Note: the PDK is modified. The flow below ran on ASAP7 with modified .lib files, in which the cells' delays, pin capacitances and power were randomly rescaled. The results are therefore not those of the original ASAP7. The other PDK files (.lef, .gds, wire RC) are unchanged.

--- src/rtl/inst_fetch_seq_if.sv ---
// Memory read bus and instruction handshake between the fetch sequencer and its neighbours.
// The master side is the fetch sequencer; the slave side is memory plus the execute stage.
interface inst_fetch_seq_if #(
    parameter int INST_BYTES = 7,
    parameter int ADDR_W     = 16
);
    logic                    read;
    logic [ADDR_W-1:0]       address;
    logic [7:0]              din;
    logic                    mem_ready;
    logic                    inst_valid;
    logic [INST_BYTES*8-1:0] inst;
    logic [ADDR_W-1:0]       inst_pc;
    logic                    inst_ready;

    modport master (
        output read, address, inst_valid, inst, inst_pc,
        input  din, mem_ready, inst_ready
    );

    modport slave (
        input  read, address, inst_valid, inst, inst_pc,
        output din, mem_ready, inst_ready
    );
endinterface

--- src/rtl/inst_fetch_seq.sv ---
// Instruction fetch sequencer: reads INST_BYTES bytes from the PC over an 8-bit bus,
// assembles them MSB-first and hands the word to execute with valid/ready.
//
// state | meaning
// IDLE  | no fetch in progress, waiting for run
// FETCH | issuing byte reads at pc+byte_idx
// HOLD  | instruction word presented, waiting for inst_ready
module inst_fetch_seq #(
    parameter int INST_BYTES = 7,
    parameter int ADDR_W     = 16
) (
    input  logic              clk,
    input  logic              rst,
    input  logic              run,
    input  logic              pc_load,
    input  logic [ADDR_W-1:0] pc_value,
    inst_fetch_seq_if.master  bus
);
    localparam int IDX_W  = $clog2(INST_BYTES);
    localparam int WORD_W = INST_BYTES * 8;
    localparam int ASM_W  = WORD_W - 8;

    typedef enum logic [1:0] {IDLE, FETCH, HOLD} state_t;

    state_t            state, state_nxt;
    logic [ADDR_W-1:0] pc;
    logic [IDX_W-1:0]  byte_idx;
    logic [ASM_W-1:0]  asm_q;
    logic [WORD_W-1:0] inst_q;
    logic [ADDR_W-1:0] inst_pc_q;
    logic              accept;
    logic              last_byte;
    logic              handoff;

    assign accept    = (state == FETCH) && bus.mem_ready;
    assign last_byte = accept && (byte_idx == IDX_W'(INST_BYTES - 1));
    assign handoff   = (state == HOLD) && bus.inst_ready;

    always_ff @(posedge clk or negedge rst) begin
        if (!rst) state <= IDLE;
        else      state <= state_nxt;
    end

    always_comb begin
        state_nxt      = state;
        bus.read       = (state == FETCH);
        bus.inst_valid = (state == HOLD);
        bus.address    = pc + ADDR_W'(byte_idx);
        bus.inst       = inst_q;
        bus.inst_pc    = inst_pc_q;
        case (state)
            IDLE:    if (run) state_nxt = FETCH;
            FETCH:   if (last_byte) state_nxt = HOLD;
            HOLD:    if (bus.inst_ready) state_nxt = run ? FETCH : IDLE;
            default: state_nxt = IDLE;
        endcase
        // A PC reload overrides whatever the current state would do, including a handshake.
        if (pc_load) state_nxt = run ? FETCH : IDLE;
    end

    always_ff @(posedge clk or negedge rst) begin
        if (!rst) begin
            pc        <= '0;
            byte_idx  <= '0;
            asm_q     <= '0;
            inst_q    <= '0;
            inst_pc_q <= '0;
        end else if (pc_load) begin
            pc       <= pc_value;
            byte_idx <= '0;
        end else begin
            if (state == IDLE) byte_idx <= '0;
            if (accept) begin
                asm_q    <= {asm_q[ASM_W-9:0], bus.din};
                byte_idx <= last_byte ? '0 : byte_idx + IDX_W'(1);
                if (last_byte) begin
                    inst_q    <= {asm_q, bus.din};
                    inst_pc_q <= pc;
                end
            end
            if (handoff) begin
                pc       <= pc + ADDR_W'(INST_BYTES);
                byte_idx <= '0;
            end
        end
    end
endmodule

--- src/flat_wrapper.sv ---
// flat-port wrapper written by rule: the top's interface ports become plain ports
module inst_fetch_seq_flat 
#(
    parameter int INST_BYTES = 7,
    parameter int ADDR_W     = 16
)
  (clk, rst, run, pc_load, pc_value, bus_read, bus_address, bus_inst_valid, bus_inst, bus_inst_pc, bus_din, bus_mem_ready, bus_inst_ready);
  inst_fetch_seq_if #(.INST_BYTES(INST_BYTES), .ADDR_W(ADDR_W)) bus_i ();
  input  logic clk;
  input  logic rst;
  input  logic run;
  input  logic pc_load;
  input  logic [ADDR_W-1:0] pc_value;
  output wire logic [$bits(bus_i.read)-1:0] bus_read;
  output wire logic [$bits(bus_i.address)-1:0] bus_address;
  output wire logic [$bits(bus_i.inst_valid)-1:0] bus_inst_valid;
  output wire logic [$bits(bus_i.inst)-1:0] bus_inst;
  output wire logic [$bits(bus_i.inst_pc)-1:0] bus_inst_pc;
  input wire logic [$bits(bus_i.din)-1:0] bus_din;
  input wire logic [$bits(bus_i.mem_ready)-1:0] bus_mem_ready;
  input wire logic [$bits(bus_i.inst_ready)-1:0] bus_inst_ready;
  assign bus_read = bus_i.read;
  assign bus_address = bus_i.address;
  assign bus_inst_valid = bus_i.inst_valid;
  assign bus_inst = bus_i.inst;
  assign bus_inst_pc = bus_i.inst_pc;
  assign bus_i.din = bus_din;
  assign bus_i.mem_ready = bus_mem_ready;
  assign bus_i.inst_ready = bus_inst_ready;
  inst_fetch_seq #(.INST_BYTES(INST_BYTES), .ADDR_W(ADDR_W)) u_core (.clk(clk), .rst(rst), .run(run), .pc_load(pc_load), .pc_value(pc_value), .bus(bus_i));
endmodule
--- config.mk ---
export PLATFORM = asap7
export DESIGN_NAME = inst_fetch_seq_flat
export DESIGN_NICKNAME = d
export VERILOG_FILES = /design/src/rtl/inst_fetch_seq_if.sv /design/src/rtl/inst_fetch_seq.sv /design/src/flat_wrapper.sv
export SDC_FILE = /design/constraint.sdc
export NUM_CORES = 1
export LEC_CHECK = 0
export BUFFER_PORTS_ARGS = -buffer_cell BUFx4_ASAP7_75t_R
export CAP_MARGIN = 5
export CELL_PAD_IN_SITES_DETAIL_PLACEMENT = 1
export CELL_PAD_IN_SITES_GLOBAL_PLACEMENT = 1
export CORE_ASPECT_RATIO = 0.8
export CORE_MARGIN = 1
export CORE_UTILIZATION = 45
export CORNER = TC
export DETAILED_ROUTE_END_ITERATION = 6
export GPL_ROUTABILITY_DRIVEN = 1
export HOLD_SLACK_MARGIN = 2.0
export PLACE_DENSITY = 0.79
export SETUP_SLACK_MARGIN = 2.0
export SYNTH_ARGS = -nofsm -noshare
export SYNTH_HDL_FRONTEND = slang
export SYNTH_SLANG_ARGS = --single-unit
export TC_NLDM_LIB_FILES = /design/modified/asap7sc7p5t_AO_RVT_TT_nldm_211120.lib /design/modified/asap7sc7p5t_INVBUF_RVT_TT_nldm_220122.lib /design/modified/asap7sc7p5t_OA_RVT_TT_nldm_211120.lib /design/modified/asap7sc7p5t_SIMPLE_RVT_TT_nldm_211120.lib /design/modified/asap7sc7p5t_SEQ_RVT_TT_nldm_220123.lib
--- constraint.sdc ---
# times in ps, capacitances in fF
create_clock -name clk -period 890 [get_ports clk]
set_clock_uncertainty 10 [all_clocks]
set_input_delay 89 -clock clk [delete_from_list [all_inputs] [get_ports clk]]
set_output_delay 89 -clock clk [all_outputs]
set_load 3 [all_outputs]
--- asap7_excerpts/config.mk ---
# Some lines of asap7/config.mk
# A value set with ?= is a default, which the design's own settings replace.
export DONT_USE_CELLS          = *x1p*_ASAP7* *xp*_ASAP7*
export DONT_USE_CELLS          += SDF* ICG*
export PLACE_DENSITY ?= 0.60
export MIN_ROUTING_LAYER       ?= M2
export MIN_CLK_ROUTING_LAYER   ?= M4
export MAX_ROUTING_LAYER       ?= M7
--- asap7_excerpts/tech.lef ---
# Some lines of asap7/lef/asap7_tech_1x_201209.lef
LAYER M1
  TYPE ROUTING ;
  DIRECTION VERTICAL ;
  PITCH 0.036 ;
  WIDTH 0.018 ;
END M1
LAYER M2
  TYPE ROUTING ;
  DIRECTION HORIZONTAL ;
  WIDTH 0.018 ;
  PITCH 0.045 0.036 ;
END M2
LAYER M3
  TYPE ROUTING ;
  DIRECTION VERTICAL ;
  PITCH 0.036 ;
  WIDTH 0.018 ;
END M3
LAYER M4
  TYPE ROUTING ;
  DIRECTION HORIZONTAL ;
  PITCH 0.048 ;
  WIDTH 0.024 ;
END M4
LAYER M5
  TYPE ROUTING ;
  DIRECTION VERTICAL ;
  PITCH 0.048 ;
  WIDTH 0.024 ;
END M5
LAYER M6
  TYPE ROUTING ;
  DIRECTION HORIZONTAL ;
  PITCH 0.064 ;
  WIDTH 0.032 ;
END M6
LAYER M7
  TYPE ROUTING ;
  DIRECTION VERTICAL ;
  PITCH 0.064 ;
  WIDTH 0.032 ;
  TYPE ROUTING ;
  DIRECTION VERTICAL ;
END M7
# Some lines of asap7/lef/asap7sc7p5t_28_R_1x_220121a.lef
SITE asap7sc7p5t
  CLASS CORE ;
  SIZE 0.054 BY 0.270 ;
END asap7sc7p5t
--- asap7_excerpts/setRC.tcl ---
# Some lines of asap7/setRC.tcl
# kohm/um and fF/um, for estimates until the routed wires are extracted.
set_layer_rc -layer M2 -resistance 4.62311E-02 -capacitance 1.84542E-01
set_layer_rc -layer M3 -resistance 3.63251E-02 -capacitance 1.53955E-01
set_layer_rc -layer M4 -resistance 2.03083E-02 -capacitance 1.89434E-01
set_layer_rc -layer M5 -resistance 1.93005E-02 -capacitance 1.71593E-01
set_layer_rc -layer M6 -resistance 1.18619E-02 -capacitance 1.76146E-01
set_layer_rc -layer M7 -resistance 1.25311E-02 -capacitance 1.47030E-01
set_wire_rc -signal -resistance 3.23151E-02 -capacitance 1.73323E-01
set_wire_rc -clock -resistance 5.13971E-02 -capacitance 1.44549E-01
--- asap7_excerpts/modified/cells.lib ---
/* Modified .lib (not the original ASAP7 values) */
/* An excerpt, not the whole library; the values are the modified ones that the flow read. It holds,
   for a selection of cell families, the type with the most instances after synthesis (run 1). Some
   cells of the worst setup path after synthesis (run 1) are included. Delay tables are given for
   some arcs of that path, cut to the rows and columns near its slews and loads. Of an arc's
   conditions, only those that set its delay on the path are kept. The other tables are samples, cut
   to their first index points. All files have the units and conditions of the first. Other cells,
   attributes and tables are omitted. */
/* /design/modified/asap7sc7p5t_AO_RVT_TT_nldm_211120.lib (modified) */
library (asap7sc7p5t_AO_RVT_TT_nldm_211120) {
  delay_model : table_lookup;
  capacitive_load_unit (1,ff);
  leakage_power_unit : "1pW";
  time_unit : "1ps";
  voltage_unit : "1V";
  nom_voltage : 0.7;
  lu_table_template (delay_template_7x7_x1) {
    variable_1 : input_net_transition;
    variable_2 : total_output_net_capacitance;
  }
  power_lut_template (power_template_7x7_x1) {
    variable_1 : input_transition_time;
    variable_2 : total_output_net_capacitance;
  }
  cell (AOI21x1_ASAP7_75t_R) {
    area : 0.11664;
    leakage_power () {
      value : 163.777;
    }
    pin (Y) {
      direction : output;
      function : "(!A1 * !B) + (!A2 * !B)";
      timing () {
        related_pin : "A1";
        timing_sense : negative_unate;
        timing_type : combinational;
        cell_rise (delay_template_7x7_x1) {
          index_1 ("5, 10, 20");
          index_2 ("0.36, 0.72");
          values ( \
            "11.4313, 13.5692", \
            "13.1762, 15.2938", \
            "15.7797, 18.3288" \
          );
        }
      }
      internal_power () {
        related_pin : "B";
        when : "(!A1 * !A2)";
        rise_power (power_template_7x7_x1) {
          index_1 ("5, 10");
          index_2 ("0.36, 0.72");
          values ( \
            "0.294242, 0.298821", \
            "0.287578, 0.293272" \
          );
        }
      }
    }
    pin (A1) {
      direction : input;
      capacitance : 1.03464;
    }
    pin (A2) {
      direction : input;
      capacitance : 0.895859;
    }
    pin (B) {
      direction : input;
      capacitance : 1.05496;
    }
  }
}
/* /design/modified/asap7sc7p5t_INVBUF_RVT_TT_nldm_220122.lib (modified) */
library (asap7sc7p5t_INVBUF_RVT_TT_nldm_211120) {
  lu_table_template (delay_template_7x7_x1) {
    variable_1 : input_net_transition;
    variable_2 : total_output_net_capacitance;
  }
  cell (BUFx2_ASAP7_75t_R) {
    area : 0.0729;
    leakage_power () {
      value : 92.7697;
    }
    pin (Y) {
      direction : output;
      function : "A";
      timing () {
        related_pin : "A";
        timing_sense : positive_unate;
        timing_type : combinational;
        cell_rise (delay_template_7x7_x1) {
          index_1 ("5, 10");
          index_2 ("1.44, 2.88");
          values ( \
            "19.71, 23.5689", \
            "21.7789, 25.5568" \
          );
        }
      }
    }
    pin (A) {
      direction : input;
      capacitance : 0.566336;
    }
  }
  cell (INVx1_ASAP7_75t_R) {
    area : 0.04374;
    leakage_power () {
      value : 47.5777;
    }
    pin (Y) {
      direction : output;
      function : "!A";
      timing () {
        related_pin : "A";
        timing_sense : negative_unate;
        timing_type : combinational;
        cell_rise (delay_template_7x7_x1) {
          index_1 ("5, 10, 20");
          index_2 ("0.72, 1.44");
          values ( \
            "7.04529, 10.0381", \
            "8.87335, 11.8482", \
            "11.8251, 15.574" \
          );
        }
      }
    }
    pin (A) {
      direction : input;
      capacitance : 0.650924;
    }
  }
}
/* /design/modified/asap7sc7p5t_OA_RVT_TT_nldm_211120.lib (modified) */
library (asap7sc7p5t_OA_RVT_TT_nldm_211120) {
  lu_table_template (delay_template_7x7_x1) {
    variable_1 : input_net_transition;
    variable_2 : total_output_net_capacitance;
  }
  power_lut_template (power_template_7x7_x1) {
    variable_1 : input_transition_time;
    variable_2 : total_output_net_capacitance;
  }
  cell (OA21x2_ASAP7_75t_R) {
    area : 0.10206;
    leakage_power () {
      value : 128.032;
    }
    pin (Y) {
      direction : output;
      function : "(A1 * B) + (A2 * B)";
      timing () {
        related_pin : "A1";
        timing_sense : positive_unate;
        timing_type : combinational;
        cell_rise (delay_template_7x7_x1) {
          index_1 ("5, 10, 20");
          index_2 ("1.44, 2.88");
          values ( \
            "22.5073, 26.4426", \
            "24.1302, 28.0628", \
            "27.6625, 31.5354" \
          );
        }
      }
      internal_power () {
        related_pin : "B";
        when : "(!A1 * A2)";
        rise_power (power_template_7x7_x1) {
          index_1 ("5, 10, 20");
          index_2 ("1.44, 2.88");
          values ( \
            "0.13044, 0.136744", \
            "0.127659, 0.133773", \
            "0.124517, 0.127347" \
          );
        }
      }
    }
    pin (A1) {
      direction : input;
      capacitance : 0.538043;
    }
    pin (A2) {
      direction : input;
      capacitance : 0.567344;
    }
    pin (B) {
      direction : input;
      capacitance : 0.555474;
    }
  }
}
/* /design/modified/asap7sc7p5t_SIMPLE_RVT_TT_nldm_211120.lib (modified) */
library (asap7sc7p5t_SIMPLE_RVT_TT_nldm_211120) {
  lu_table_template (delay_template_7x7_x1) {
    variable_1 : input_net_transition;
    variable_2 : total_output_net_capacitance;
  }
  cell (AND2x2_ASAP7_75t_R) {
    area : 0.08748;
    leakage_power () {
      value : 137.803;
    }
    pin (Y) {
      direction : output;
      function : "(A * B)";
      timing () {
        related_pin : "A";
        timing_sense : positive_unate;
        timing_type : combinational;
        cell_rise (delay_template_7x7_x1) {
          index_1 ("5, 10");
          index_2 ("1.44, 2.88, 5.76");
          values ( \
            "28.8438, 34.1625, 43.4034", \
            "30.6417, 35.9444, 45.2209" \
          );
        }
      }
    }
    pin (A) {
      direction : input;
      capacitance : 0.497826;
    }
    pin (B) {
      direction : input;
      capacitance : 0.542112;
    }
  }
  cell (FAx1_ASAP7_75t_R) {
    area : 0.20412;
    leakage_power () {
      value : 222.798;
    }
    pin (CON) {
      direction : output;
      function : "(!A * !B) + (!A * !CI) + (!B * !CI)";
    }
    pin (SN) {
      direction : output;
      function : "(A * B * !CI) + (A * !B * CI) + (!A * B * CI) + (!A * !B * !CI)";
    }
    pin (A) {
      direction : input;
      capacitance : 1.55292;
    }
    pin (B) {
      direction : input;
      capacitance : 1.6972;
    }
    pin (CI) {
      direction : input;
      capacitance : 1.27029;
    }
  }
  cell (MAJx2_ASAP7_75t_R) {
    area : 0.13122;
    pin (Y) {
      direction : output;
      function : "(A * B) + (A * C) + (B * C)";
      timing () {
        related_pin : "C";
        timing_sense : positive_unate;
        timing_type : combinational;
        when : "(!A * B)";
        cell_fall (delay_template_7x7_x1) {
          index_1 ("20, 40, 80, 160");
          index_2 ("1.44, 2.88");
          values ( \
            "44.5646, 49.5794", \
            "51.9187, 56.9176", \
            "62.944, 68.1743", \
            "78.1703, 83.928" \
          );
        }
      }
    }
    pin (A) {
      direction : input;
      capacitance : 0.507975;
    }
    pin (B) {
      direction : input;
      capacitance : 0.958553;
    }
    pin (C) {
      direction : input;
      capacitance : 0.815159;
    }
  }
  cell (NAND3x1_ASAP7_75t_R) {
    area : 0.16038;
    leakage_power () {
      value : 72.5313;
    }
    pin (Y) {
      direction : output;
      function : "(!A) + (!B) + (!C)";
      timing () {
        related_pin : "A";
        timing_sense : negative_unate;
        timing_type : combinational;
        cell_rise (delay_template_7x7_x1) {
          index_1 ("5, 10");
          index_2 ("0.72, 1.44, 2.88");
          values ( \
            "14.4823, 19.2389, 28.1091", \
            "16.9239, 21.7077, 30.6021" \
          );
        }
      }
    }
    pin (A) {
      direction : input;
      capacitance : 1.07367;
    }
    pin (B) {
      direction : input;
      capacitance : 1.04607;
    }
    pin (C) {
      direction : input;
      capacitance : 1.00264;
    }
  }
  cell (NOR2x1_ASAP7_75t_R) {
    area : 0.08748;
    leakage_power () {
      value : 96.0135;
    }
    pin (Y) {
      direction : output;
      function : "(!A * !B)";
      timing () {
        related_pin : "B";
        timing_sense : negative_unate;
        timing_type : combinational;
        cell_rise (delay_template_7x7_x1) {
          index_1 ("40, 80");
          index_2 ("1.44, 2.88");
          values ( \
            "30.4167, 41.5123", \
            "39.2734, 54.0882" \
          );
        }
      }
    }
    pin (A) {
      direction : input;
      capacitance : 0.951292;
    }
    pin (B) {
      direction : input;
      capacitance : 0.966321;
    }
  }
  cell (OR3x1_ASAP7_75t_R) {
    area : 0.08748;
    leakage_power () {
      value : 66.187;
    }
    pin (Y) {
      direction : output;
      function : "(A) + (B) + (C)";
    }
    pin (A) {
      direction : input;
      capacitance : 0.520528;
    }
    pin (B) {
      direction : input;
      capacitance : 0.486695;
    }
    pin (C) {
      direction : input;
      capacitance : 0.486946;
    }
  }
  cell (OR5x1_ASAP7_75t_R) {
    area : 0.11664;
    pin (Y) {
      direction : output;
      function : "(A) + (B) + (C) + (D) + (E)";
      timing () {
        related_pin : "E";
        timing_sense : positive_unate;
        timing_type : combinational;
        cell_fall (delay_template_7x7_x1) {
          index_1 ("10, 20, 40");
          index_2 ("0.72, 1.44, 2.88");
          values ( \
            "58.1626, 63.8137, 72.9211", \
            "60.5185, 66.1761, 75.276", \
            "64.5568, 70.2315, 79.3185" \
          );
        }
      }
    }
    pin (A) {
      direction : input;
      capacitance : 0.454662;
    }
    pin (B) {
      direction : input;
      capacitance : 0.413307;
    }
    pin (C) {
      direction : input;
      capacitance : 0.411845;
    }
    pin (D) {
      direction : input;
      capacitance : 0.4124;
    }
    pin (E) {
      direction : input;
      capacitance : 0.445231;
    }
  }
  cell (TIEHIx1_ASAP7_75t_R) {
    area : 0.04374;
    leakage_power () {
      value : 0.859296;
    }
    pin (H) {
      direction : output;
      function : "1";
    }
  }
  cell (XNOR2x2_ASAP7_75t_R) {
    area : 0.16038;
    leakage_power () {
      value : 236.537;
    }
    pin (Y) {
      direction : output;
      function : "(A * B) + (!A * !B)";
    }
    pin (A) {
      direction : input;
      capacitance : 1.14773;
    }
    pin (B) {
      direction : input;
      capacitance : 1.10961;
    }
  }
  cell (XOR2x2_ASAP7_75t_R) {
    area : 0.16038;
    pin (Y) {
      direction : output;
      function : "(A * !B) + (!A * B)";
      timing () {
        related_pin : "B";
        timing_sense : negative_unate;
        timing_type : combinational;
        when : "A";
        cell_rise (delay_template_7x7_x1) {
          index_1 ("20, 40");
          index_2 ("2.88, 5.76");
          values ( \
            "43.1907, 49.9602", \
            "49.3705, 56.1357" \
          );
        }
      }
    }
    pin (A) {
      direction : input;
      capacitance : 1.08659;
    }
    pin (B) {
      direction : input;
      capacitance : 1.147;
    }
  }
}
/* /design/modified/asap7sc7p5t_SEQ_RVT_TT_nldm_220123.lib (modified) */
library (asap7sc7p5t_SEQ_RVT_TT_nldm_220123) {
  lu_table_template (delay_template_7x7) {
    variable_1 : input_net_transition;
    variable_2 : total_output_net_capacitance;
  }
  power_lut_template (passive_power_template_7x1) {
    variable_1 : input_transition_time;
  }
  cell (DFFASRHQNx1_ASAP7_75t_R) {
    area : 0.37908;
    leakage_power () {
      value : 207.76;
    }
    pin (QN) {
      direction : output;
      function : "IQN";
      timing () {
        related_pin : "CLK";
        timing_sense : non_unate;
        timing_type : rising_edge;
        cell_fall (delay_template_7x7) {
          index_1 ("5, 10");
          index_2 ("2.88, 5.76");
          values ( \
            "104.857, 125.807", \
            "107.555, 128.504" \
          );
        }
      }
    }
    pin (CLK) {
      direction : input;
      capacitance : 0.518447;
      internal_power () {
        when : "(!D * !RESETN * !SETN * !QN)";
        rise_power (passive_power_template_7x1) {
          index_1 ("5, 10, 20");
          values ( \
            "0.19759, 0.19544, 0.191829" \
          );
        }
      }
    }
    pin (D) {
      direction : input;
      capacitance : 0.62908;
    }
    pin (RESETN) {
      direction : input;
      capacitance : 0.828565;
    }
    pin (SETN) {
      direction : input;
      capacitance : 1.20898;
    }
    ff (IQN,IQNN) {
      clear : "!SETN";
      clocked_on : "CLK";
      next_state : "!D";
      preset : "!RESETN";
    }
  }
}
The following results are with the modified .lib, not the original.
Cells and area after synthesis (run 1), for the excerpt's cell types.
Cells by type: DFFASRHQNx1 (number 141, area 53.450 um^2); AOI21x1 (number 104, area 12.131 um^2); INVx1 (number 86, area 3.762 um^2); OA21x2 (number 74, area 7.552 um^2); AND2x2 (number 59, area 5.161 um^2); BUFx2 (number 42, area 3.062 um^2); OR3x1 (number 26, area 2.274 um^2); NOR2x1 (number 16, area 1.400 um^2); XNOR2x2 (number 12, area 1.925 um^2); XOR2x2 (number 5, area 0.802 um^2); OR5x1 (number 4, area 0.467 um^2); NAND3x1 (number 2, area 0.321 um^2); FAx1 (number 1, area 0.204 um^2); MAJx2 (number 1, area 0.131 um^2); TIEHIx1 (number 1, area 0.044 um^2); other types (19) (number 83, area 9.462 um^2); total (number 657, area 102.147 um^2).

Slew, load and delay along the worst setup path after synthesis (run 1). OpenSTA, ideal clock, no wires.

Kind: reg-to-output. Clock arrival at the launching flip-flop: 0.0 ps.

Arc by arc: DFFASRHQNx1 (arc CLK to QN, edge in and out rise to fall, input transition 0.0 ps, fanout 5, output load 3.88 fF, arc delay 109.4 ps); NOR2x1 (arc B to Y, edge in and out fall to rise, input transition 69.5 ps, fanout 1, output load 1.55 fF, arc delay 38.0 ps); FAx1 (arc A to CON, edge in and out rise to fall, input transition 47.4 ps, fanout 2, output load 1.80 fF, arc delay 43.8 ps); MAJx2 (arc C to Y, edge in and out fall to fall, input transition 56.2 ps, fanout 1, output load 0.49 fF, arc delay 53.0 ps); OR3x1 (arc C to Y, edge in and out fall to fall, input transition 15.6 ps, fanout 3, output load 2.08 fF, arc delay 45.6 ps); OR5x1 (arc E to Y, edge in and out fall to fall, input transition 26.2 ps, fanout 1, output load 1.14 fF, arc delay 65.1 ps); XOR2x2 (arc B to Y, edge in and out fall to rise, input transition 24.7 ps, fanout 1, output load 3.00 fF, arc delay 44.9 ps).

Arrival: 399.8 ps. Required time: 791.0 ps. Path slack: 391.2 ps.

The following results are with the modified .lib, not the original.
==> flow_summary_export.csv, run 1 <==
group,metric,value,unit
status,status,"finished, final reports clean",
die,ios,120,
global_routing,grt_max_degree,113,
hold_path,holdPathStages,2,
drt,drt_wl_total,2.11,mm
global_routing,grt_usage,9.09,%
worst_setup_path,rrSetupSlack,365,ps
placement,gp_congestion,0.574,
logic_synthesis,synth_comb_area_leader,"compound AO/OA/AOI/OAI gates",
placement,io_buffer_count,119,
cells_and_area,synthToLayoutAreaGrowth,23.4,%
hold_path,holdCritStartpoint,"pc_value[4]",
cells_and_area,num-nets-final,923,
die,fp.dieH,15.5,um
logic_synthesis,avgSynthCellArea,0.155,um^2
clocking,clock_path_buffers,2,
clocking,cts_made_buffers,17,
worst_setup_path,path_delay_family,"simple AND/OR/NAND/NOR gates",
die,initial_core_util,46.0,%
worst_setup_path,r2r-end,"u_core.pc[11]",
die,die_area,292,um^2
sta,clock.fmax,1.46,GHz
drt,vias_per_cell,6.68,
sta,tightest_slew,275,ps
clocking,clk_latency,102,ps
logic_synthesis,synthAdderAreaFrac,0.328,%
worst_setup_path,path_cells,"NOR2x1 -> FAx1 -> MAJx2 -> OR3x1 -> OR5x1 -> XOR2x2 -> BUFx4",
worst_setup_path,reg2reg_depth,4,
cells_and_area,final_cell_mix,"141 x DFFASRHQNx1, 141 x TIEHIx1, 119 x BUFx4, 104 x AOI21x1, 86 x INVx1",
logic_synthesis,ys_seq_area_share,52.3,%
clocking,cts_tree,"built",
sta,slew_headroom,14.1,%
drt,final_antenna_net_count,0,
sta,fin_crit,685,ps
worst_setup_path,crit_slowest_cell,"DFFASRHQNx1",
clocking,h-tree-depth,4,
clocking,cts_root_buf,"BUFx4",
cells_and_area,layout-drive-gt1-share,36.7,%
power_and_ir_drop,p_leak,88.6,nW
clocking,cts.repair.resized,0,
logic_synthesis,ys_types,34,
die,rows,49,
global_routing,grt_pass1_wl,3.45,mm
logic_synthesis,synth-xor-area-share,2.67,%
run,maxCapViolations,0,
logic_synthesis,syn_inst,657,
power_and_ir_drop,vdd_drop_max,0.00146,V
clocking,clock_sinks,141,
worst_setup_path,start_kind,"flop",
worst_setup_path,crit_fanout,9,
hold_path,hold_end,"u_core.pc[4]",
worst_setup_path,r2r-start,"u_core.pc[2]",
clocking,path_clk_slew,22,ps
drt,route.m4.wl,150,um
die,fp.dieW,18.8,um
die,core-area,222,um^2
global_routing,grt_pass1_vias,6663,
logic_synthesis,synth_compound_area_share,25.0,%
global_routing,gr-total-overflow,0,
sta,timing.final.ws_setup,205,ps
clocking,cts_setup_buffers,0,
logic_synthesis,synth_area,102,um^2
drt,m2_length,852,um
drt,drtIter0Drc,149,
worst_setup_path,arrival,586,ps
worst_setup_path,path_buf_inv,1,
sta,tns,0,ps
worst_setup_path,required,791,ps
power_and_ir_drop,pwr_density_cell,3970,nW/um^2
sta,period_share,77.0,%
drt,wl_per_cell,2.10,um
cells_and_area,finalNonFillerCells,1003,
worst_setup_path,cp_slowest_stage_delay,148,ps
placement,post-place-cells,968,
sta,drv_slew,0,
placement,place_ws,316,ps
sta,setup-violations-final,0,
cells_and_area,diodes,0,
logic_synthesis,yosys.area_share.simple,11.9,%
sta,rsz0062_at_grt,"false",
sta,finalHoldViolations,0,
drt,dr_total_vias,6699,
drt,route.detailed.drc,0,
drt,dr.pass1.iters,4,
logic_synthesis,yosysWarnings,1,
hold_path,hold_class,"in -> reg",
worst_setup_path,crit_type,"reg -> out",
drt,m3WireLength,1.03,mm
logic_synthesis,ys_ff_latch,141,
worst_setup_path,end_kind,"output port",
placement,hpwl,1.46,mm
==> power by group <==
group / total [mW] / internal [mW] / switching, mW
clock network: 0.249 / 0.163 / 0.0856
registers: 0.175 / 0.145 / 0.0299
logic: 0.0765 / 0.0403 / 0.0361
==> synth_stat cells, drive strengths merged <==
cell type	number	share of area, %
NAND3	2	0.31
MAJ	1	0.13
DFFASRHQN	141	52
NOR2	17	1.5
BUF	52	4.0
OR5	4	0.46
OA211	4	0.46
XOR2	5	0.79
AO22	2	0.26
AND2	59	5.1
AND4	3	0.31
INV	86	3.7
AND3	3	0.26
OA31	1	0.21
OA21	74	7.4
NAND2	2	0.17
OR4	10	1.0
AO31	7	1.6
XNOR2	12	1.9
AND5	1	0.11
OR2	6	0.51
AO21	20	1.7
TIEHI	1	0.043
OAI21	11	1.3
AOI21	104	12
OR3	26	2.2
FA	1	0.20
OA222	1	0.17
AO32	1	0.11
==> logic make-up (layout without fill, tap and decap cells) <==
kind of cell	after synthesis	in the layout
AOI/OAI and AO/OA	225	225
xor gates and xnor gates	17	17
adders and majority gates	2	2
buffers and inverters	138	246
DFF	141	141
other	1	141
and+or+nand+nor	133	133
==> flip-flops by register name, indices dropped and copies added, names as in the netlist <==
register	count
u_core.asm_q	48
u_core.bus.inst	56
u_core.bus.inst_pc	16
u_core.byte_idx	3
u_core.pc	16
u_core.state	2
==> routing by layer <==
metal,track usage (%),share of wire [%]
M6,0,0
M3,17.6,49
M2,21.5,40
M7,0,0
M5,2.54,3.3
M4,3.14,7.1
==> stage by stage <==
stage                     hold WS [ps]  power, mW  utilization (%)  instance area (um^2)
after floorplan                   46.0      0.231                -                   108
after CTS                         4.07      0.503             56.7                   126
after detailed placement          86.0      0.255             54.0                   120
after global placement            85.0      0.253             54.0                   120
final                             7.71      0.500             56.7                   126
after global routing              2.92      0.514             56.7                   126
==> area by class of cell <==
cell class              instances  area [um^2]
flip-flops and latches        141         53.5
inverters                      86         3.76
tie cells                     141         6.17
clock inverters                 8        0.758
fillers                      1537         96.1
well taps                      98         2.86
clock buffers                  24         5.19
repair buffers                128         13.0
multi-input cells             377         40.8
==> timing repair <==
item	4_1_cts	5_1_grt
endpoints found under the hold margin	68	9
endpoints found under the setup margin	0	0
hold buffers	1	2
==> worst max-delay path by stage <==
stage	start	end	slack [ps]	depth (start not counted)
after floorplan	u_core.byte_idx[0]	bus_address[10]	391	6
after global placement	u_core.pc[0]	bus_address[10]	323	7
after detailed placement	u_core.pc[0]	bus_address[10]	316	7
after CTS	u_core.pc[0]	bus_address[10]	201	7
after global routing	u_core.pc[0]	bus_address[10]	182	7
final	u_core.pc[0]	bus_address[10]	205	7
Note: power is estimated with default switching activity, not from simulation.
==> inputs of run 2 (changes only) <==
==> constraint.sdc (replaced) <==
# times in ps, capacitances in fF
create_clock -name clk -period 640 [get_ports clk]
set_clock_uncertainty 10 [all_clocks]
set_input_delay 64 -clock clk [delete_from_list [all_inputs] [get_ports clk]]
set_output_delay 64 -clock clk [all_outputs]
set_load 3 [all_outputs]
The following results are with the modified .lib, not the original.
==> run 2 against run 1 <==
Against the previous run: global-route usage grew 0.43 points; non-clock buffer count up 35; cell count grew 3.5%; via count rose by 4.4%; highest routed layer unchanged; power up 48%; critical endpoint unchanged; clock-buffer cell count rose by 1; sequential share of layout area fell by 1.1 points; worst hold slack worse by 0.94 ps; die area unchanged; critical path depth unchanged.
==> flow_summary_export.csv, run 2 (synthesis results as in run 1) <==
group,metric,value,unit
status,status,"finished, final reports clean",
worst_setup_path,path_delay_family,"simple AND/OR/NAND/NOR gates",
cells_and_area,diodes,0,
sta,tns,0,ps
global_routing,gr-total-overflow,0,
power_and_ir_drop,p_leak,91.6,nW
clocking,path_clk_slew,19,ps
drt,drt_wl_total,2.26,mm
worst_setup_path,crit_slowest_cell,"DFFASRHQNx1",
run,maxCapViolations,0,
worst_setup_path,end_kind,"output port",
die,core-area,222,um^2
drt,route.detailed.drc,0,
worst_setup_path,crit_type,"reg -> out",
worst_setup_path,rrSetupSlack,141,ps
power_and_ir_drop,power.total,0.739,mW
cells_and_area,final_cell_mix,"141 x DFFASRHQNx1, 141 x TIEHIx1, 119 x BUFx4, 104 x AOI21x1, 86 x INVx1",
worst_setup_path,start_kind,"flop",
cells_and_area,synthToLayoutAreaGrowth,26.8,%
power_and_ir_drop,pwr_density_cell,5700,nW/um^2
global_routing,grt_pass1_wl,3.60,mm
placement,hpwl,1.48,mm
worst_setup_path,cp_slowest_stage_delay,121,ps
hold_path,holdCritStartpoint,"bus_din[0]",
die,die_area,292,um^2
die,rows,49,
power_and_ir_drop,clockPowerShare,51.7,%
cells_and_area,seqCellArea,53.5,um^2
cells_and_area,num-nets-final,958,
die,fp.dieW,18.8,um
clocking,h-tree-depth,4,
global_routing,grt_usage,9.52,%
sta,period_share,97.5,%
drt,dr.pass1.iters,3,
placement,gp_congestion,0.572,
hold_path,holdPathStages,3,
cells_and_area,fin_util,58.3,%
clocking,cts_tree,"built",
worst_setup_path,crit_fanout,5,
drt,final_antenna_net_count,0,
worst_setup_path,path_cells,"NOR2x1 -> FAx1 -> MAJx2 -> OR3x1 -> OR5x1 -> XOR2x2 -> BUFx4",
clocking,cts_root_buf,"BUFx4",
die,initial_core_util,46.0,%
power_and_ir_drop,internal_power,0.525,mW
drt,dr_total_vias,6994,
clocking,clk_latency,101,ps
global_routing,grt_max_degree,113,
worst_setup_path,arrival,550,ps
worst_setup_path,r2r-start,"u_core.state[1]",
power_and_ir_drop,swShare,28.9,%
sta,drv_slew,0,
die,fp.dieH,15.5,um
drt,wl_per_cell,2.17,um
power_and_ir_drop,vdd_drop_max,0.00282,V
sta,finalHoldViolations,0,
hold_path,hold_class,"in -> reg",
cells_and_area,multi_input_area,40.8,um^2
worst_setup_path,r2r-end,"u_core.bus.inst_pc[2]",
worst_setup_path,reg2reg_depth,5,
worst_setup_path,path_buf_inv,1,
power_and_ir_drop,p_seq_share,32.6,%
clocking,clock_path_buffers,2,
clocking,clock_sinks,141,
sta,rsz0062_at_grt,"false",
cells_and_area,n_fill_cell,1518,
cells_and_area,largest_reg_flops,56,
die,ios,120,
placement,io_buffer_count,119,
sta,fin_crit,624,ps
drt,vias_per_cell,6.74,
sta,timing.final.ws_setup,16.0,ps
power_and_ir_drop,p_switching,0.214,mW
placement,place_ws,118,ps
sta,tightest_slew,280,ps
cells_and_area,layout-drive-gt1-share,39.0,%
sta,clock.fmax,1.60,GHz
global_routing,grt_pass1_vias,6757,
power_and_ir_drop,pwr-share-comb,15.7,%
placement,post-place-cells,972,
sta,setup-violations-final,0,
cells_and_area,finalNonFillerCells,1038,
drt,drtIter0Drc,122,
hold_path,hold_end,"u_core.asm_q[0]",
clocking,cts_made_buffers,17,
worst_setup_path,required,566,ps
sta,slew_headroom,12.5,%
-- run 2: cell count changes in the layout (fill, tap and decap cells not counted), sizes merged --
cell,change
INV,-1
BUF,+36
-- run 2: cell type report --
class                           instances  share of cell area (%)
Multi-Input combinational cell        377                    31.5
Sequential cell                       141                    41.3
Timing Repair Buffer                  163                    12.3
Inverter                               86                    2.90
Tie cell                              141                    4.76
Tap cell                               98                    2.21
Clock inverter                          7                   0.484
Clock buffer                           25                    4.59
-- run 2: through the flow --
| step | hold WS [ps] | cell area [um^2] |
|---|---|---|
| floorplan | 21.0 | 108 |
| global placement | 70.6 | 120 |
| detailed placement | 73.7 | 120 |
| CTS | 2.13 | 129 |
| global route | 2.52 | 130 |
| finish | 6.77 | 130 |
-- run 2: repair_timing --
item / CTS / global route
endpoints found under the setup margin: 0 / 1
hold endpoints to repair: 100 / 4
hold buffers: 24 / 4
setup buffers: 0 / 6
-- run 2: routing by layer --
layer	up-vias	track usage (%)	wire length (um)
M1	2557	-	-
M2	3995	22.5	894
M3	364	18.8	1130
M4	78	2.98	173
M5	0	2.38	63
M6	0	0	0
M7	-	0	0
-- run 2: worst max path at each step --
| stage | startpoint | end | slack (ps) | cells past startpoint |
|---|---|---|---|---|
| floorplan | u_core.byte_idx[0] | bus_address[10] | 166 | 6 |
| global placement | u_core.pc[1] | bus_address[10] | 128 | 7 |
| detailed placement | u_core.pc[1] | bus_address[10] | 118 | 7 |
| CTS | u_core.pc[1] | bus_address[10] | 5 | 7 |
| global route | u_core.byte_idx[0] | bus_address[10] | 2 | 7 |
| finish | u_core.byte_idx[0] | bus_address[10] | 16 | 7 |
-- run 2: power by group through the flow --
stage               combinational [mW]  sequential (mW)  clock (mW)
detailed placement               0.108            0.247           0
global route                     0.121            0.244       0.392
global placement                 0.107            0.245           0
finish                           0.116            0.241       0.382
floorplan                       0.0839            0.237           0
CTS                              0.112            0.242       0.384
-- run 2: worst reg2reg max path, stage by stage (launching register included) --
cell	delay, ps
DFFASRHQNx1	121
INVx1	43
OR4x1	71
BUFx6f	62
OA21x2	133
AOI21x1	20
==> inputs of run 3 (changes only) <==
--- a/config.mk
+++ b/config.mk
@@ -11,12 +11,12 @@
 export CELL_PAD_IN_SITES_GLOBAL_PLACEMENT = 1
 export CORE_ASPECT_RATIO = 0.8
 export CORE_MARGIN = 1
-export CORE_UTILIZATION = 45
+export CORE_UTILIZATION = 47
 export CORNER = TC
 export DETAILED_ROUTE_END_ITERATION = 6
 export GPL_ROUTABILITY_DRIVEN = 1
 export HOLD_SLACK_MARGIN = 2.0
-export PLACE_DENSITY = 0.79
+export PLACE_DENSITY = 0.82
 export SETUP_SLACK_MARGIN = 2.0
 export SYNTH_ARGS = -nofsm -noshare
 export SYNTH_HDL_FRONTEND = slang
The following results are with the modified .lib, not the original.
==> run 3 against run 2 <==
Against the previous run: power decreased by 13%; non-clock buffer count is 5 higher; worst setup slack improved by 1.6 ps; critical path depth unchanged.
==> flow_summary_export.csv, run 3 (synthesis results as in run 1) <==
group,metric,value,unit
global_routing,grt_pass1_vias,6861,
worst_setup_path,start_kind,"flop",
worst_setup_path,crit_type,"reg -> out",
cells_and_area,layout-drive-gt1-share,39.2,%
placement,io_buffer_count,119,
cells_and_area,multi_input_area,40.8,um^2
worst_setup_path,crit_path_start,"u_core.byte_idx[0]",
sta,setup-violations-final,0,
worst_setup_path,crit_fanout,4,
cells_and_area,fin_util,60.2,%
clocking,clock_path_buffers,2,
sta,fin_crit,622,ps
sta,rsz0062_at_grt,"false",
power_and_ir_drop,p_leak,89.8,nW
worst_setup_path,required,566,ps
die,fp.dieW,18.5,um
power_and_ir_drop,vdd_drop_max,0.00271,V
status,status,"finished, final reports clean",
worst_setup_path,rrSetupSlack,147,ps
cells_and_area,final_cell_mix,"141 x DFFASRHQNx1, 141 x TIEHIx1, 119 x BUFx4, 104 x AOI21x1, 86 x INVx1",
clocking,h-tree-depth,4,
cells_and_area,n_fill_cell,1493,
sta,period_share,97.3,%
global_routing,grt_pass1_wl,3.60,mm
placement,dpl-instance-area,120,um^2
power_and_ir_drop,pwr_density_cell,5030,nW/um^2
sta,tns,0,ps
cells_and_area,design_area,128,um^2
drt,wl_per_cell,2.18,um
placement,gp_congestion,0.580,
drt,dr_total_vias,7085,
die,ios,120,
die,core-area,213,um^2
sta,slew_headroom,23.9,%
worst_setup_path,r2r-end,"u_core.pc[13]",
die,rows,48,
hold_path,hold_class,"in -> async",
worst_setup_path,r2r-start,"u_core.pc[2]",
die,die_area,281,um^2
clocking,clock_sinks,141,
global_routing,grt_max_degree,113,
worst_setup_path,reg2reg_depth,5,
die,fp.dieH,15.2,um
clocking,cts_tree,"built",
clocking,clk_latency,102,ps
cells_and_area,largest_reg_flops,56,
cells_and_area,synthToLayoutAreaGrowth,25.3,%
clocking,path_clk_slew,20,ps
die,initial_core_util,48.0,%
worst_setup_path,arrival,548,ps
drt,vias_per_cell,6.82,
run,maxCapViolations,0,
drt,drtIter0Drc,212,
sta,finalHoldViolations,0,
clocking,cts_made_buffers,17,
cells_and_area,diodes,0,
drt,route.detailed.drc,0,
worst_setup_path,end_kind,"output port",
sta,clock.fmax,1.61,GHz
global_routing,gr-total-overflow,0,
placement,hpwl,1.49,mm
drt,drt_wl_total,2.27,mm
cells_and_area,seqCellArea,53.5,um^2
clocking,cts_root_buf,"BUFx4",
drt,dr.pass1.iters,3,
drt,final_antenna_net_count,0,
sta,drv_slew,0,
sta,tightest_slew,244,ps
global_routing,grt_usage,9.99,%
cells_and_area,num-nets-final,963,
run 3: timing repair:
action | CTS | global route
setup endpoints to repair | 0 | 2
hold buffers | 24 | 7
hold endpoints to repair | 98 | 7
setup buffers | 0 | 7
run 3: critical path, cell delays in order, from the launching register on:
cell and delay [ps]:
DFFASRHQNx1 116, NOR2x1 39, FAx1 49, MAJx2 54
OR3x1 51, OR5x1 68, XOR2x2 40, BUFx4 31
run 3: layer usage:
metal | vias up | routed length (um) | GRT usage (%)
M1 | 2565 | - | -
M2 | 3997 | 877 | 23.3
M3 | 432 | 1130 | 19.8
M4 | 91 | 197 | 3.22
M5 | 0 | 67 | 2.70
M6 | 0 | 0 | 0
M7 | - | 0 | 0
run 3: worst max path at each step:
stage / end / depth (start not counted)
floorplan: bus_address[10] / 6
global route: bus_address[10] / 7
global placement: bus_address[10] / 7
CTS: bus_address[10] / 7
finish: bus_address[10] / 7
detailed placement: bus_address[10] / 7
run 3: per-stage QoR:
stage / hold WS [ps] / worst slack [ps] / std cells / power, mW
2_1_floorplan: 21.0 / 166 / 797 / 0.321
3_3_place_gp: 75.0 / 129 / 971 / 0.353
3_5_place_dp: 70.1 / 117 / 971 / 0.356
4_1_cts: 2.19 / 6.34 / 1025 / 0.640
5_1_grt: 2.11 / 3.67 / 1039 / 0.663
6_report: 4.06 / 17.6 / 1039 / 0.644
run 3: layout make-up:
type                    instances  area share, %
clock buffers                  21           3.10
clock inverters                 9          0.581
inverters                      86           2.94
multi-input cells             377           31.9
flip-flops and latches        141           41.8
well taps                      96           2.19
tie cells                     141           4.82
repair buffers                168           12.7
run 3: report_power, final:
group / internal, mW / switching [mW]
registers: 0.201 / 0.0402
logic: 0.0635 / 0.0552
clock network: 0.171 / 0.113
total: 0.436 / 0.208
